**src/rtl/i281_pkg.sv**
```systemverilog
// rtl/i281_pkg.sv - shared i281 control-FSM codes, opcodes and run-controller states
package i281_pkg;

   // Control-FSM state codes; IF is the instruction boundary
   localparam logic [4:0] ST_IF        = 5'd0;
   localparam logic [4:0] ST_ID        = 5'd1;
   localparam logic [4:0] ST_EX_ALU    = 5'd2;
   localparam logic [4:0] ST_WB_ALU    = 5'd3;
   localparam logic [4:0] ST_EX_ALUI   = 5'd4;
   localparam logic [4:0] ST_WB_ALUI   = 5'd5;
   localparam logic [4:0] ST_EX_ADDR   = 5'd6;
   localparam logic [4:0] ST_MEM_READ  = 5'd7;
   localparam logic [4:0] ST_WB_LOAD   = 5'd8;
   localparam logic [4:0] ST_EX_ADDRF  = 5'd9;
   localparam logic [4:0] ST_MEM_WRITE = 5'd10;
   localparam logic [4:0] ST_EX_LOADI  = 5'd11;
   localparam logic [4:0] ST_EX_MOVE   = 5'd12;
   localparam logic [4:0] ST_EX_SHIFT  = 5'd13;
   localparam logic [4:0] ST_EX_CMP    = 5'd14;
   localparam logic [4:0] ST_EX_JUMP   = 5'd15;
   localparam logic [4:0] ST_EX_BRANCH = 5'd16;
   localparam logic [4:0] ST_EX_INPUT  = 5'd17;
   localparam logic [4:0] ST_EX_NOOP   = 5'd18;
   localparam logic [4:0] ST_LR        = 5'd19;

   localparam logic [3:0] OP_NOOP   = 4'h0;
   localparam logic [3:0] OP_INPUTC = 4'h1;
   localparam logic [3:0] OP_MOVE   = 4'h2;
   localparam logic [3:0] OP_LOADI  = 4'h3;
   localparam logic [3:0] OP_ADD    = 4'h4;
   localparam logic [3:0] OP_ADDI   = 4'h5;
   localparam logic [3:0] OP_SUB    = 4'h6;
   localparam logic [3:0] OP_SUBI   = 4'h7;
   localparam logic [3:0] OP_LOAD   = 4'h8;
   localparam logic [3:0] OP_LOADF  = 4'h9;
   localparam logic [3:0] OP_STORE  = 4'hA;
   localparam logic [3:0] OP_STOREF = 4'hB;
   localparam logic [3:0] OP_SHIFT  = 4'hC;
   localparam logic [3:0] OP_CMP    = 4'hD;
   localparam logic [3:0] OP_JUMP   = 4'hE;
   localparam logic [3:0] OP_BRANCH = 4'hF;

   typedef enum logic [2:0] {
      CTRL_IDLE  = 3'd0,
      CTRL_RUN   = 3'd1,
      CTRL_STEP  = 3'd2,
      CTRL_BREAK = 3'd3,
      CTRL_DONE  = 3'd4
   } ctrl_state_e;

endpackage

```
**src/rtl/i281_sat_counter.sv**
```systemverilog
// rtl/i281_sat_counter.sv - enabled up-counter with synchronous clear that holds at all-ones
module i281_sat_counter #(
   parameter int CNT_W = 16
) (
   input  logic             clock,
   input  logic             clr,
   input  logic             en,
   output logic [CNT_W-1:0] count
);

   logic [CNT_W-1:0] count_q, count_d;

   always_comb begin
      count_d = count_q;
      if (clr) begin
         count_d = '0;
      end else if (en && (count_q != '1)) begin
         count_d = count_q + 1'b1;
      end
   end

   always_ff @(posedge clock) begin
      count_q <= count_d;
   end

   assign count = count_q;

endmodule

```
**src/rtl/i281_run_controller.sv**
```systemverilog
// rtl/i281_run_controller.sv - run/step/breakpoint/watchdog sequencer producing the core advance enable
module i281_run_controller
   import i281_pkg::*;
#(
   parameter int               PC_W       = 6,
   parameter int               STATE_W    = 5,
   parameter int               CNT_W      = 16,
   parameter logic [CNT_W-1:0] MAX_CYCLES = 16'd50000
) (
   input  logic               clock,
   input  logic               reset,
   input  logic               run,
   input  logic               step,
   input  logic               bp_en,
   input  logic [PC_W-1:0]    bp_addr,
   input  logic [PC_W-1:0]    pc,
   input  logic [STATE_W-1:0] cpu_state,
   output logic               cpu_en,
   output logic [2:0]         ctrl_state,
   output logic               at_break,
   output logic               timeout,
   output logic [CNT_W-1:0]   cycle_count,
   output logic [CNT_W-1:0]   instr_count
);

   localparam logic [CNT_W-1:0] WD_LAST = MAX_CYCLES - 1'b1;
   localparam bit               WD_ON   = (MAX_CYCLES != '0);

   ctrl_state_e state_q, state_d;
   logic        skip_bp_q, skip_bp_d;
   logic        first_if_q, first_if_d;
   logic        at_break_q, at_break_d;
   logic        timeout_q, timeout_d;
   logic        bnd, bp_hit, wd_fire;

   assign bnd    = (cpu_state == STATE_W'(ST_IF));
   assign bp_hit = bp_en && bnd && (pc == bp_addr) && !skip_bp_q;

   always_comb begin
      cpu_en     = 1'b0;
      wd_fire    = 1'b0;
      state_d    = state_q;
      skip_bp_d  = skip_bp_q;
      first_if_d = first_if_q;
      case (state_q)
         CTRL_IDLE: begin
            if (run) begin
               state_d   = CTRL_RUN;
               skip_bp_d = 1'b1;
            end else if (step) begin
               state_d    = CTRL_STEP;
               skip_bp_d  = 1'b1;
               first_if_d = 1'b0;
            end
         end
         CTRL_RUN: begin
            // run is only honoured at an instruction boundary
            cpu_en = !(bnd && (bp_hit || !run));
            if (bp_hit) begin
               state_d = CTRL_BREAK;
            end else if (bnd && !run) begin
               state_d = CTRL_IDLE;
            end
         end
         CTRL_STEP: begin
            cpu_en = !(bnd && first_if_q);
            if (bnd && first_if_q) begin
               state_d = CTRL_IDLE;
            end else if (bnd) begin
               first_if_d = 1'b1;
            end
         end
         CTRL_BREAK: begin
            if (step) begin
               state_d    = CTRL_STEP;
               skip_bp_d  = 1'b1;
               first_if_d = 1'b0;
            end else if (!run) begin
               state_d = CTRL_IDLE;
            end
         end
         CTRL_DONE: begin
            state_d = CTRL_DONE;
         end
         default: begin
            state_d = CTRL_IDLE;
         end
      endcase

      // the instruction sitting under a breakpoint runs once on resume
      if (cpu_en && bnd) begin
         skip_bp_d = 1'b0;
      end

      wd_fire = WD_ON && cpu_en && (cycle_count == WD_LAST);
      if (wd_fire) begin
         state_d = CTRL_DONE;
      end

      at_break_d = (state_d == CTRL_BREAK);
      timeout_d  = (state_d == CTRL_DONE);
   end

   always_ff @(posedge clock) begin
      if (reset) begin
         state_q    <= CTRL_IDLE;
         skip_bp_q  <= 1'b0;
         first_if_q <= 1'b0;
         at_break_q <= 1'b0;
         timeout_q  <= 1'b0;
      end else begin
         state_q    <= state_d;
         skip_bp_q  <= skip_bp_d;
         first_if_q <= first_if_d;
         at_break_q <= at_break_d;
         timeout_q  <= timeout_d;
      end
   end

   i281_sat_counter #(.CNT_W(CNT_W)) u_cycle_cnt (
      .clock (clock),
      .clr   (reset),
      .en    (cpu_en),
      .count (cycle_count)
   );

   i281_sat_counter #(.CNT_W(CNT_W)) u_instr_cnt (
      .clock (clock),
      .clr   (reset),
      .en    (cpu_en && bnd),
      .count (instr_count)
   );

   assign ctrl_state = state_q;
   assign at_break   = at_break_q;
   assign timeout    = timeout_q;

endmodule

```
**config.mk**
```make
export PLATFORM = ihp-sg13g2
export DESIGN_NAME = i281_run_controller
export DESIGN_NICKNAME = d
export VERILOG_FILES = /design/src/rtl/i281_pkg.sv /design/src/rtl/i281_sat_counter.sv /design/src/rtl/i281_run_controller.sv
export SDC_FILE = /design/constraint.sdc
export NUM_CORES = 1
export LEC_CHECK = 0
export ABC_AREA = 1
export BUFFER_PORTS_ARGS = -buffer_cell sg13g2_buf_1
export CAP_MARGIN = 25
export CORE_ASPECT_RATIO = 0.9
export CORE_UTILIZATION = 45
export DETAILED_ROUTE_END_ITERATION = 10
export PLACE_DENSITY_LB_ADDON = 0.15
export SLEW_MARGIN = 20
export SYNTH_ARGS = -nofsm -noshare
export SYNTH_HDL_FRONTEND = slang
export SYNTH_HIERARCHICAL = 1
export SYNTH_SLANG_ARGS = --single-unit
```
**constraint.sdc**
```tcl
create_clock -name clock -period 3.1 [get_ports clock]
set_input_delay 0.465 -clock clock [delete_from_list [all_inputs] [get_ports clock]]
set_output_delay 0.465 -clock clock [all_outputs]
set_load 0.01 [all_outputs]
```
==> metrics.md, run 1 <==
| Metric | Value |
|---|---|
| Total chip power | 994 uW |
| Tapcells | 0 |
| Number of maximum-capacitance violations | 0 |
| Maximum clock skew at final layout | 0.00726 ns |
| Capturing element type of the critical path | flop |
| Maximum number of pins on one net before global-route repair | 9 |
| Endpoint of the worst hold-timing path | first_if_q$_SDFFE_PP0P_ |
| Hold slack | 0.304 ns |
| Cell at the root of the clock tree | buf_4 |
| Number of unique standard cell types used by synthesis | 24 |
| Max Transition Viols Final | 0 |
| Startpoint type of the worst setup path | flop |
| Ant. Diodes | 0 |
| Initial core utilization | 46.5% |
| Critical path data arrival time | 1.93 ns |
| Total setup violations reported at the end of the flow | 0 |
| Maximum fanout along the worst path | 8 |
| Total number of clock tree sinks | 38 |
| Number of top-level pins | 60 |
| Via count | 2261 |
| Cell count of the worst reg-to-reg path | 12 |
| First element of the critical path | u_cycle_cnt/count[0]$_SDFFE_PP0P_ |
| Number of DRC markers after the initial detailed-route iteration | 83 |
| Cell type of the slowest stage on the worst timing path | dfrbpq_1 |
| Share of synthesized area occupied by flip-flops and latches | 43.0% |
| Non-Filler Cell Area, Final | 5120 sq um |
| Global route overflow | 0 |
| Via count of the first global-routing pass | 2251 |
| Metal2 layer wirelength in the final routing | 4120 um |
| Later-pin clock latency in the skew report | 0.22 ns |
| Wire length of the first global-routing pass | 12900 um |
| Post-detail-place hpwl | 6490 um |
| Worst R2R End | u_cycle_cnt/count[7]$_SDFFE_PP0P_ |
| Critical path's largest stage delay | 0.24 ns |
| Amount of wire on Metal3 after detailed routing | 3750 um |
| Filler cell count in the final layout | 577 |
| Total number of yosys warnings | 5 |
| Critical Setup Path Class | flop to flop |
| Count of buffers from port buffering | 59 |
| Horizontal extent of the die | 138 um |
| Growth of design area from synthesis to finish | 18.2% |
| Number of H-tree levels | 3 |
| RSZ-0062 raised after global routing | no |
| Total of cells resized after clock tree synthesis | 0 |
| Worst Hold Path Cells | 2 |
| Status | finished clean |
| Hold Crit Class | flop to flop |
| Final Hold Viols | 0 |
| Number of nets in the finished design | 456 |
| Synth Area per Inst | 13.4 sq um |
| Amount of wire on Metal4 after detailed routing | 110 um |
| Area share of the largest cell type after synthesis | 43.0% |
| Buffers from clock root to sink, at most | 2 |
| Most common cell after layout, fill and taps aside | buf_1 |
| Total Routed Length | 7980 um |
| Top post-synthesis cells by area | dfrbpq_1 43%, nand2_1 11%, a21oi_1 7.3% |
| Routed length per instance | 18.4 um |
| Ratio of final minimum period to clock period | 59.2% |
| Tightest Pin Transition | 0.300 ns |
| Area of placed instances | 4980 sq um |
| CP Cell Sequence | nand2_2, nor3_2, nand4_1, nor3_2, nand3_1, nor3_2, nand3_1, buf_1, buf_1, nand2_1, nand2_1, a21oi_1 |
| Total DRC errors in the routed layout | 0 |
| Max-fanout violation count | 0 |
| Count of placed standard cells in the final layout, fillers left out | 434 |
| Number of buffers inserted by hold repair at cts | 0 |
| Die extent in y | 128 um |
| Total routing usage reported by global routing | 6.39% |
| R2r setup slk | 1.27 ns |
| Final critical delay including setup and external delays | 1.83 ns |
| Cell mode on critical path | nor3_2 |
| Clk pin slew, worst setup/hold paths | 0.04 ns |
| Number of register bits inferred by synthesis | 38 |
| Synth area leader | dfrbpq_1 |
| Maximum ir drop on the vdd rail | 1970 uV |
| Power per cell area | 194 nW/um^2 |
| Max-slew headroom | 88.0% |
| Number of cell rows | 24 |
| Placer Congestion | 0.520 |
| # Post-CTS Setup Buffers | 0 |
| Cells after DPL | 423 |
| Req. time, crit path | 3.20 ns |
| Fin Setup TNS | 0 ns |
| Fraction of layout cells with a size suffix above 1 | 5.99% |
| Core region area | 9320 sq um |
| Commonest non-fill, non-tap cells in the layout | 72 x buf_1, 63 x nand2_1, 45 x inv_1, 38 x dfrbpq_1, 38 x tiehi |
| Post-route ant nets | 0 |
| Post-DR vias/cell | 5.21 |
| Hold Crit Start | first_if_q$_SDFFE_PP0P_ |
| Static leakage | 0.270 uW |
| Area enclosed by the die boundary | 17700 sq um |
| Startpoint of the worst register-to-register path | u_cycle_cnt/count[0]$_SDFFE_PP0P_ |
| Total clock buffers created by CTS | 9 |
| First-pass detailed-route iteration total | 4 |
| Highest clock rate | 545 MHz |
| Primary FF master, synth | dfrbpq_1 |
| TritonCTS clock tree | done |
| Cells after Synth | 323 |
| Number of antenna violations at the first check in global routing | 0 |
| Cell area after synthesis | 4330 sq um |
==> where the power goes <==
| part | switching [uW] | internal, uW | total, uW |
|---|---|---|---|
| registers | 9.44 | 678 | 687 |
| clock network | 111 | 108 | 220 |
| logic | 56.3 | 30.7 | 87.0 |
==> state kept, by name (all words and copies together) (netlist names) <==
name	flops
ctrl_state	3
skip_bp_q	1
u_instr_cnt/count	16
first_if_q	1
at_break	1
u_cycle_cnt/count	16
==> logic make-up (layout without fill, tap and decap cells) <==
| kind of cell | after synthesis | count (layout) | share of synthesized area, % |
|---|---|---|---|
| AND/OR/NAND/NOR | 180 | 180 | 35.7 |
| buffers and inverters | 53 | 129 | 9.17 |
| AO/OA/AOI/OAI | 38 | 38 | 8.00 |
| flip-flops | 38 | 38 | 43.0 |
| XOR/XNOR | 11 | 11 | 3.69 |
| other | 3 | 38 | 0.503 |
==> cells in the mapped netlist (3+ instances only) <==
master    instances
nand2_1          63
nor2b_1           8
dfrbpq_1         38
tiehi             3
nor3_1            9
nor4_1            4
nand3_1          29
a21oi_1          35
nand4_1           7
nor2_1           37
buf_8             4
nor3_2            9
inv_1            43
nand2b_1          7
nand2_2           5
xnor2_1          11
==> how the worst max path moves through the flow <==
stage	end	slack, ns	cells after the start
after detailed placement	u_instr_cnt/count[7]$_SDFFE_PP0P_	1.20	13
after floorplan	u_instr_cnt/count[6]$_SDFFE_PP0P_	1.52	13
final	u_cycle_cnt/count[7]$_SDFFE_PP0P_	1.27	12
after global placement	u_instr_cnt/count[7]$_SDFFE_PP0P_	1.19	13
after global routing	u_instr_cnt/count[7]$_SDFFE_PP0P_	1.05	12
after CTS	u_instr_cnt/count[7]$_SDFFE_PP0P_	1.27	12
==> final cells by class <==
class                      instances  area (sq um)  area share [%]
timing repair buffer              72           523            10.2
multi-input combinational        229          2050            40.1
inverter                          46           267            5.21
sequential                        38          1860            36.4
tie                               38           276            5.39
clock buffer                       9           131            2.55
clock inverter                     2          10.9           0.213
==> metal layers <==
| layer | global-route usage [%] | part of all wire (%) | vias up |
|---|---|---|---|
| Metal4 | 0 | 1.4 | 0 |
| Metal5 | 0 | 0 | - |
| Metal1 | - | - | 1255 |
| Metal3 | 10.6 | 47 | 25 |
| Metal2 | 15.6 | 52 | 981 |
==> through the flow <==
stage	setup slack, ns	utilization, %
5_1_grt	1.05	54.9
2_1_floorplan	1.52	-
3_3_place_gp	1.19	53.4
3_5_place_dp	1.20	53.4
6_report	1.27	54.9
4_1_cts	1.27	54.9
==> worst max-delay path, delay by kind of cell, from the launching register on <==
family	cells	cell delay (ns)
AO/OA/AOI/OAI	1	0.07
buffers and inverters	2	0.32
flip-flops	1	0.24
AND/OR/NAND/NOR	9	1.06
Power figures use the tool's default switching activity.
==> run 2, diff against run 1 <==
--- a/config.mk
+++ b/config.mk
@@ -5,7 +5,7 @@
 export SDC_FILE = /design/constraint.sdc
 export NUM_CORES = 1
 export LEC_CHECK = 0
-export ABC_AREA = 1
+export ABC_AREA = 0
 export BUFFER_PORTS_ARGS = -buffer_cell sg13g2_buf_1
 export CAP_MARGIN = 25
 export CORE_ASPECT_RATIO = 0.9
==> constraint.sdc (replaced) <==
create_clock -name clock -period 1.54 [get_ports clock]
set_input_delay 0.231 -clock clock [delete_from_list [all_inputs] [get_ports clock]]
set_output_delay 0.231 -clock clock [all_outputs]
set_load 0.01 [all_outputs]
==> run 2 against run 1 <==
  * Sequential share of layout area shrank 1.1 points
  * Register-to-register slack lost 1.2 ns
  * Clock skew is 0.0058 ns higher
  * Largest power group unchanged
  * Cell count fell by 4.1%
  * Wire length up 7.3%
  * Cell area increased by 3.4%
  * Global-route usage up 0.45 points
  * Core utilization is 5.5 points higher
  * Clock-buffer cell count is the same
  * Worst setup slack got worse by 1.2 ns
  * Flip-flop and latch count stayed put
  * Worst hold slack worse by 0.023 ns
==> metrics.md, run 2 <==
| Metric | Value |
|---|---|
| Status | finished clean |
| Cell area after synthesis | 4140 sq um |
| Total routing usage reported by global routing | 6.84% |
| Via count of the first global-routing pass | 2253 |
| Max Transition Viols Final | 0 |
| Metal2 layer wirelength in the final routing | 4700 um |
| Number of H-tree levels | 3 |
| Maximum clock skew at final layout | 0.0130 ns |
| Hold slack | 0.282 ns |
| Amount of wire on Metal4 after detailed routing | 225 um |
| Cells after Synth | 271 |
| Number of top-level pins | 60 |
| Amount of wire on Metal3 after detailed routing | 3630 um |
| RSZ-0062 raised after global routing | yes |
| Multi-input gate area in the final layout | 2160 sq um |
| Hold Crit Class | input pin to flop |
| Static leakage | 0.233 uW |
| Horizontal extent of the die | 136 um |
| Number of antenna violations at the first check in global routing | 0 |
| Worst setup slack after layout | 0.0312 ns |
| Synth Area per Inst | 15.3 sq um |
| Total number of yosys warnings | 5 |
| Ratio of final minimum period to clock period | 98.0% |
| Clk pin slew, worst setup/hold paths | 0.05 ns |
| Routed length per instance | 20.6 um |
| Placer Congestion | 0.457 |
| Later-pin clock latency in the skew report | 0.24 ns |
| Tapcells | 0 |
| Count of buffers from port buffering | 59 |
| Primary FF master, synth | dfrbpq_1 |
| Total DRC errors in the routed layout | 0 |
| Post-DR vias/cell | 5.69 |
| Max-slew headroom | 88.4% |
| Wire length of the first global-routing pass | 13300 um |
| Startpoint type of the worst setup path | flop |
| Maximum fanout along the worst path | 6 |
| First-pass detailed-route iteration total | 4 |
| Buffers from clock root to sink, at most | 2 |
| Layout Utilization | 60.4% |
| Number of cell rows | 23 |
| Fin Setup TNS | 0 ns |
| Total number of clock tree sinks | 38 |
| Synth area leader | dfrbpq_1 |
| Final critical delay including setup and external delays | 1.51 ns |
| Total setup violations reported at the end of the flow | 0 |
| Area share of the largest cell type after synthesis | 44.9% |
| Most common library cells after synthesis | 38 x dfrbpq_1, 29 x a21oi_1, 22 x nor2_1, 22 x o21ai_1, 19 x inv_1 |
| Final Hold Viols | 0 |
| Number of register bits inferred by synthesis | 38 |
| Maximum ir drop on the vdd rail | 3010 uV |
| Highest clock rate | 663 MHz |
| Pre-CTS setup slack | -0.0491 ns |
| Cells after DPL | 393 |
| Die extent in y | 126 um |
| Max-fanout violation count | 0 |
| Number of nets in the finished design | 438 |
| Core region area | 8760 sq um |
| Power per cell area | 368 nW/um^2 |
| Total clock buffers created by CTS | 9 |
| Number of buffers inserted by hold repair at cts | 0 |
| Maximum number of pins on one net before global-route repair | 9 |
| Global route overflow | 0 |
| Critical Setup Path Class | flop to flop |
| Fraction of layout cells with a size suffix above 1 | 7.45% |
| Commonest non-fill, non-tap cells in the layout | 102 x buf_1, 38 x tiehi, 36 x dfrbpq_1, 29 x a21oi_1 |
| Post-detail-place hpwl | 6630 um |
| Growth of design area from synthesis to finish | 27.9% |
| Reg area | 1870 sq um |
| Post-route ant nets | 0 |
| Req. time, crit path | 1.65 ns |
| Most numerous cell in the Yosys netlist | dfrbpq_1 |
| Most common cell after layout, fill and taps aside | buf_1 |
| Area enclosed by the die boundary | 17200 sq um |
| Number of DRC markers after the initial detailed-route iteration | 135 |
| Number of maximum-capacitance violations | 0 |
| Tightest Pin Transition | 0.290 ns |
| Initial core utilization | 47.3% |
| Critical path data arrival time | 1.62 ns |
| Filler cell count in the final layout | 493 |
| Top post-synthesis cells by area | dfrbpq_1 45%, a21oi_1 6.4%, o21ai_1 4.8% |
| Total Routed Length | 8560 um |
| Capturing element type of the critical path | flop |
| Share of synthesized area occupied by flip-flops and latches | 44.9% |
| Via count | 2368 |
| Cell at the root of the clock tree | buf_4 |
| Number of unique standard cell types used by synthesis | 32 |
| Count of placed standard cells in the final layout, fillers left out | 416 |
| TritonCTS clock tree | done |
| Ant. Diodes | 0 |
==> run 2: worst max-delay path: stages, from the launching register on <==
cell      delay [ns]
dfrbpq_2        0.22
nand2b_1        0.09
a21oi_1         0.08
a21o_1          0.10
and3_2          0.15
and2_2          0.14
nand4_1         0.15
nor4_2          0.25
nand2_2         0.09
mux2_1          0.14
==> run 2: metal layers <==
metal	track usage, %	part of all wire [%]
Metal2	17.5	55
Metal3	10.6	42
Metal4	0	2.6
Metal5	0	0
==> run 2: kinds of logic (layout without fill, tap and decap cells) <==
| logic type | after synthesis | in the layout | synth area share [%] |
|---|---|---|---|
| flops | 38 | 38 | 44.9 |
| buf+inv | 23 | 133 | 3.24 |
| other cells | 3 | 38 | 0.526 |
| simple gates | 136 | 136 | 33.0 |
| compound gates | 59 | 59 | 13.6 |
| mux | 6 | 6 | 2.63 |
| xor+xnor | 6 | 6 | 2.10 |
==> run 2: area by class of cell <==
| type | instances | area share (%) |
|---|---|---|
| Clock inverter | 2 | 0.206 |
| Tie cell | 38 | 5.21 |
| Timing Repair Buffer | 103 | 14.1 |
| Clock buffer | 9 | 2.47 |
| Inverter | 19 | 1.95 |
| Sequential cell | 38 | 35.2 |
| Multi-Input combinational cell | 207 | 40.8 |
==> run 2: timing repair <==
action	CTS	global route
setup endpoints to repair	3	21
pin swaps	0	7
setup buffers	0	12
resized for setup	3	4
==> run 2: final timing paths <==
path	start	endpoint	slack, ns	depth (start not counted)
max	ctrl_state[0]$_SDFF_PP0_	u_instr_cnt/count[14]$_SDFFE_PP0P_	0.03	9
min	reset	u_cycle_cnt/count[15]$_SDFFE_PP0P_	0.28	4
min reg2reg	u_instr_cnt/count[10]$_SDFFE_PP0P_	u_instr_cnt/count[10]$_SDFFE_PP0P_	0.32	2
max reg2reg	ctrl_state[0]$_SDFF_PP0_	u_instr_cnt/count[14]$_SDFFE_PP0P_	0.03	9
==> run 2: power by group <==
part           switching (uW)  internal (uW)
Sequential               10.5           1350
Clock                     239            218
Combinational            75.8           53.3
Total                     325           1620
==> run 2: per-stage QoR <==
| stage | total power (uW) | cell area [sq um] |
|---|---|---|
| finish | 1950 | 5300 |
| global route | 2020 | 5300 |
| CTS | 1950 | 5190 |
| detailed placement | 1500 | 5030 |
| global placement | 1500 | 5030 |
| floorplan | 1440 | 4400 |
==> run 3, diff against run 2 <==
--- a/config.mk
+++ b/config.mk
@@ -12,7 +12,8 @@
 export CORE_UTILIZATION = 45
 export DETAILED_ROUTE_END_ITERATION = 10
 export PLACE_DENSITY_LB_ADDON = 0.15
-export SLEW_MARGIN = 20
+export RECOVER_POWER = 100
+export SLEW_MARGIN = 0
 export SYNTH_ARGS = -nofsm -noshare
 export SYNTH_HDL_FRONTEND = slang
 export SYNTH_HIERARCHICAL = 1
==> constraint.sdc (replaced) <==
create_clock -name clock -period 1.54 [get_ports clock]
set_input_delay 0.077 -clock clock [delete_from_list [all_inputs] [get_ports clock]]
set_output_delay 0.077 -clock clock [all_outputs]
set_load 0.01 [all_outputs]
==> run 3 against run 2 <==
  * The run now ends with negative setup slack unresolved
  * Non-clock buffer count down 12
  * Cell area down 1.4%
  * Critical path depth unchanged
  * Core utilization decreased by 0.83 points
  * Clock skew shrank 0.0073 ns
  * Combinational power about the same
  * Register-to-register slack got worse by 0.05 ns
  * Via count fell by 2.1%
  * Worst hold slack got worse by 0.12 ns
  * Wire length grew 2.5%
  * Sequential power about the same
  * Critical endpoint is now u_instr_cnt/count[7]$_SDFFE_PP0P_
  * Largest cell class unchanged
==> metrics.md, run 3 (synthesis gave the netlist of run 2 again) <==
| Metric | Value |
|---|---|
| Non-Filler Cell Area, Final | 5220 sq um |
| Tapcells | 0 |
| Post-route ant nets | 0 |
| Number of cell rows | 23 |
| Static leakage | 0.237 uW |
| Seq pwr share | 70.1% |
| Max Transition Viols Final | 0 |
| Clk pin slew, worst setup/hold paths | 0.04 ns |
| Area of placed instances | 4910 sq um |
| Initial core utilization | 47.3% |
| Ratio of final minimum period to clock period | 101% |
| Horizontal extent of the die | 136 um |
| Via count | 2319 |
| Commonest non-fill, non-tap cells in the layout | 87 x buf_1, 38 x tiehi, 36 x dfrbpq_1, 29 x a21oi_1 |
| Violated checks | negative setup slack |
| Switching Share | 16.5% |
| Maximum ir drop on the vdd rail | 4160 uV |
| Amount of wire on Metal3 after detailed routing | 3560 um |
| Amount of wire on Metal4 after detailed routing | 201 um |
| Number of antenna violations at the first check in global routing | 0 |
| Core region area | 8760 sq um |
| Max-fanout violation count | 0 |
| Hold Crit Class | input pin to flop |
| Maximum number of pins on one net before global-route repair | 9 |
| Number of buffer and inverter instances along the worst setup path | 0 |
| Global route overflow | 0 |
| Kind of cell adding the most delay to the critical path | simple AND/OR/NAND/NOR gates |
| Final critical delay including setup and external delays | 1.56 ns |
| Reg area | 1870 sq um |
| Metal2 layer wirelength in the final routing | 4990 um |
| Cell at the root of the clock tree | buf_4 |
| Total DRC errors in the routed layout | 0 |
| Internal power | 1620 uW |
| Die extent in y | 126 um |
| Via count of the first global-routing pass | 2212 |
| Maximum fanout along the worst path | 4 |
| Cell type of the slowest stage on the worst timing path | dfrbpq_2 |
| Switching power | 320 uW |
| Wire length of the first global-routing pass | 13400 um |
| Total setup violations reported at the end of the flow | 1 |
| Area enclosed by the die boundary | 17200 sq um |
| Later-pin clock latency in the skew report | 0.23 ns |
| TritonCTS clock tree | done |
| CP Cell Sequence | nand2b_2, a21oi_1, a21o_1, and3_2, and2_2, and4_2, nand4_1, nor4_2, nor3_1 |
| Total clock buffers created by CTS | 9 |
| Final Hold Viols | 0 |
| Most common cell after layout, fill and taps aside | buf_1 |
| Post-detail-place hpwl | 6530 um |
| Max-slew headroom | 85.3% |
| Req. time, crit path | 1.65 ns |
| Critical path data arrival time | 1.67 ns |
| Count of buffers from port buffering | 59 |
| Placer Congestion | 0.456 |
| Number of nets in the finished design | 426 |
| Fraction of layout cells with a size suffix above 1 | 8.91% |
| Post-DR vias/cell | 5.74 |
| Cells after DPL | 376 |
| Total Routed Length | 8770 um |
| Number of H-tree levels | 3 |
| Capturing element type of the critical path | flop |
| Tightest Pin Transition | 0.369 ns |
| Number of DRC markers after the initial detailed-route iteration | 144 |
| Highest clock rate | 642 MHz |
| Startpoint type of the worst setup path | flop |
| Number of top-level pins | 60 |
| Number of buffers inserted by hold repair at cts | 0 |
| Filler cell count in the final layout | 496 |
| Power per cell area | 371 nW/um^2 |
| Number of maximum-capacitance violations | 0 |
| Multi-input gate area in the final layout | 2160 sq um |
| First-pass detailed-route iteration total | 4 |
| Status | finished, violations left |
| Uppermost layer routed | Metal5 |
| RSZ-0062 raised after global routing | yes |
| Critical path's largest stage delay | 0.20 ns |
| Worst setup slack after layout | -0.0183 ns |
| Total number of clock tree sinks | 38 |
| Total routing usage reported by global routing | 6.93% |
| Growth of design area from synthesis to finish | 26.1% |
| Ant. Diodes | 0 |
| Buffers from clock root to sink, at most | 2 |
| Clk network pwr share | 23.2% |
| Maximum clock skew at final layout | 0.00569 ns |
| Routed length per instance | 21.7 um |
| Critical Setup Path Class | flop to flop |
| Count of placed standard cells in the final layout, fillers left out | 404 |
| Portion of total power attributed to combinational logic | 6.6% |
run 3: cell count changes in the layout (fill, tap and decap cells not counted), sizes merged:
cell / change
buf: -12
run 3: worst paths after layout:
path / slack [ns] / start / cells after the start / to
max: -0.02 / ctrl_state[1]$_SDFF_PP0_ / 9 / u_instr_cnt/count[7]$_SDFFE_PP0P_
min: 0.16 / bp_en / 5 / ctrl_state[0]$_SDFF_PP0_
max reg2reg: -0.02 / ctrl_state[1]$_SDFF_PP0_ / 9 / u_instr_cnt/count[7]$_SDFFE_PP0P_
min reg2reg: 0.31 / skip_bp_q$_SDFFE_PP0P_ / 2 / skip_bp_q$_SDFFE_PP0P_
run 3: final cells by class:
class	instances	area share, %
flip-flops and latches	38	35.7
tie cells	38	5.28
clock inverters	2	0.208
clock buffers	9	2.50
repair buffers	91	12.9
multi-input cells	207	41.4
inverters	19	1.98
run 3: layer usage:
metal	track usage, %	vias up
Metal1	-	1236
Metal2	17.7	1029
Metal3	10.7	52
Metal4	0	2
Metal5	0	-
run 3: through the flow:
step | TNS (ns) | hold WS [ns] | utilization, % | total power [uW] | setup slack [ns]
2_1_floorplan | -0.00460 | 0.130 | - | 1440 | -0.00460
3_3_place_gp | 0 | 0.303 | 56.0 | 1490 | 0.00317
3_5_place_dp | -0.0506 | 0.303 | 56.0 | 1490 | -0.0278
4_1_cts | 0 | 0.153 | 58.1 | 1950 | 0.0153
5_1_grt | -0.813 | 0.157 | 59.6 | 2010 | -0.109
6_report | -0.0183 | 0.161 | 59.6 | 1940 | -0.0183
run 3: power groups by stage:
| stage | sequential, uW | clock (uW) | combinational, uW |
|---|---|---|---|
| floorplan | 1370 | 0 | 70.2 |
| global placement | 1370 | 0 | 116 |
| detailed placement | 1370 | 0 | 119 |
| CTS | 1360 | 465 | 121 |
| global route | 1360 | 511 | 144 |
| finish | 1360 | 451 | 129 |
run 3: worst reg2reg max path, stage delays in order, from the launching register on:
cell and delay, ns:
dfrbpq_2 0.20, nand2b_2 0.11, a21oi_1 0.09, a21o_1 0.10
and3_2 0.18, and2_2 0.15, and4_2 0.19, nand4_1 0.17
nor4_2 0.18, nor3_1 0.07
run 3: timing repair:
item | 4_1_cts | 5_1_grt
pin swaps | 3 | 12
endpoints found under the setup margin | 8 | 17
endpoints found under the hold margin | 0 | 0
resized for setup | 3 | 10
setup buffers | 4 | 13
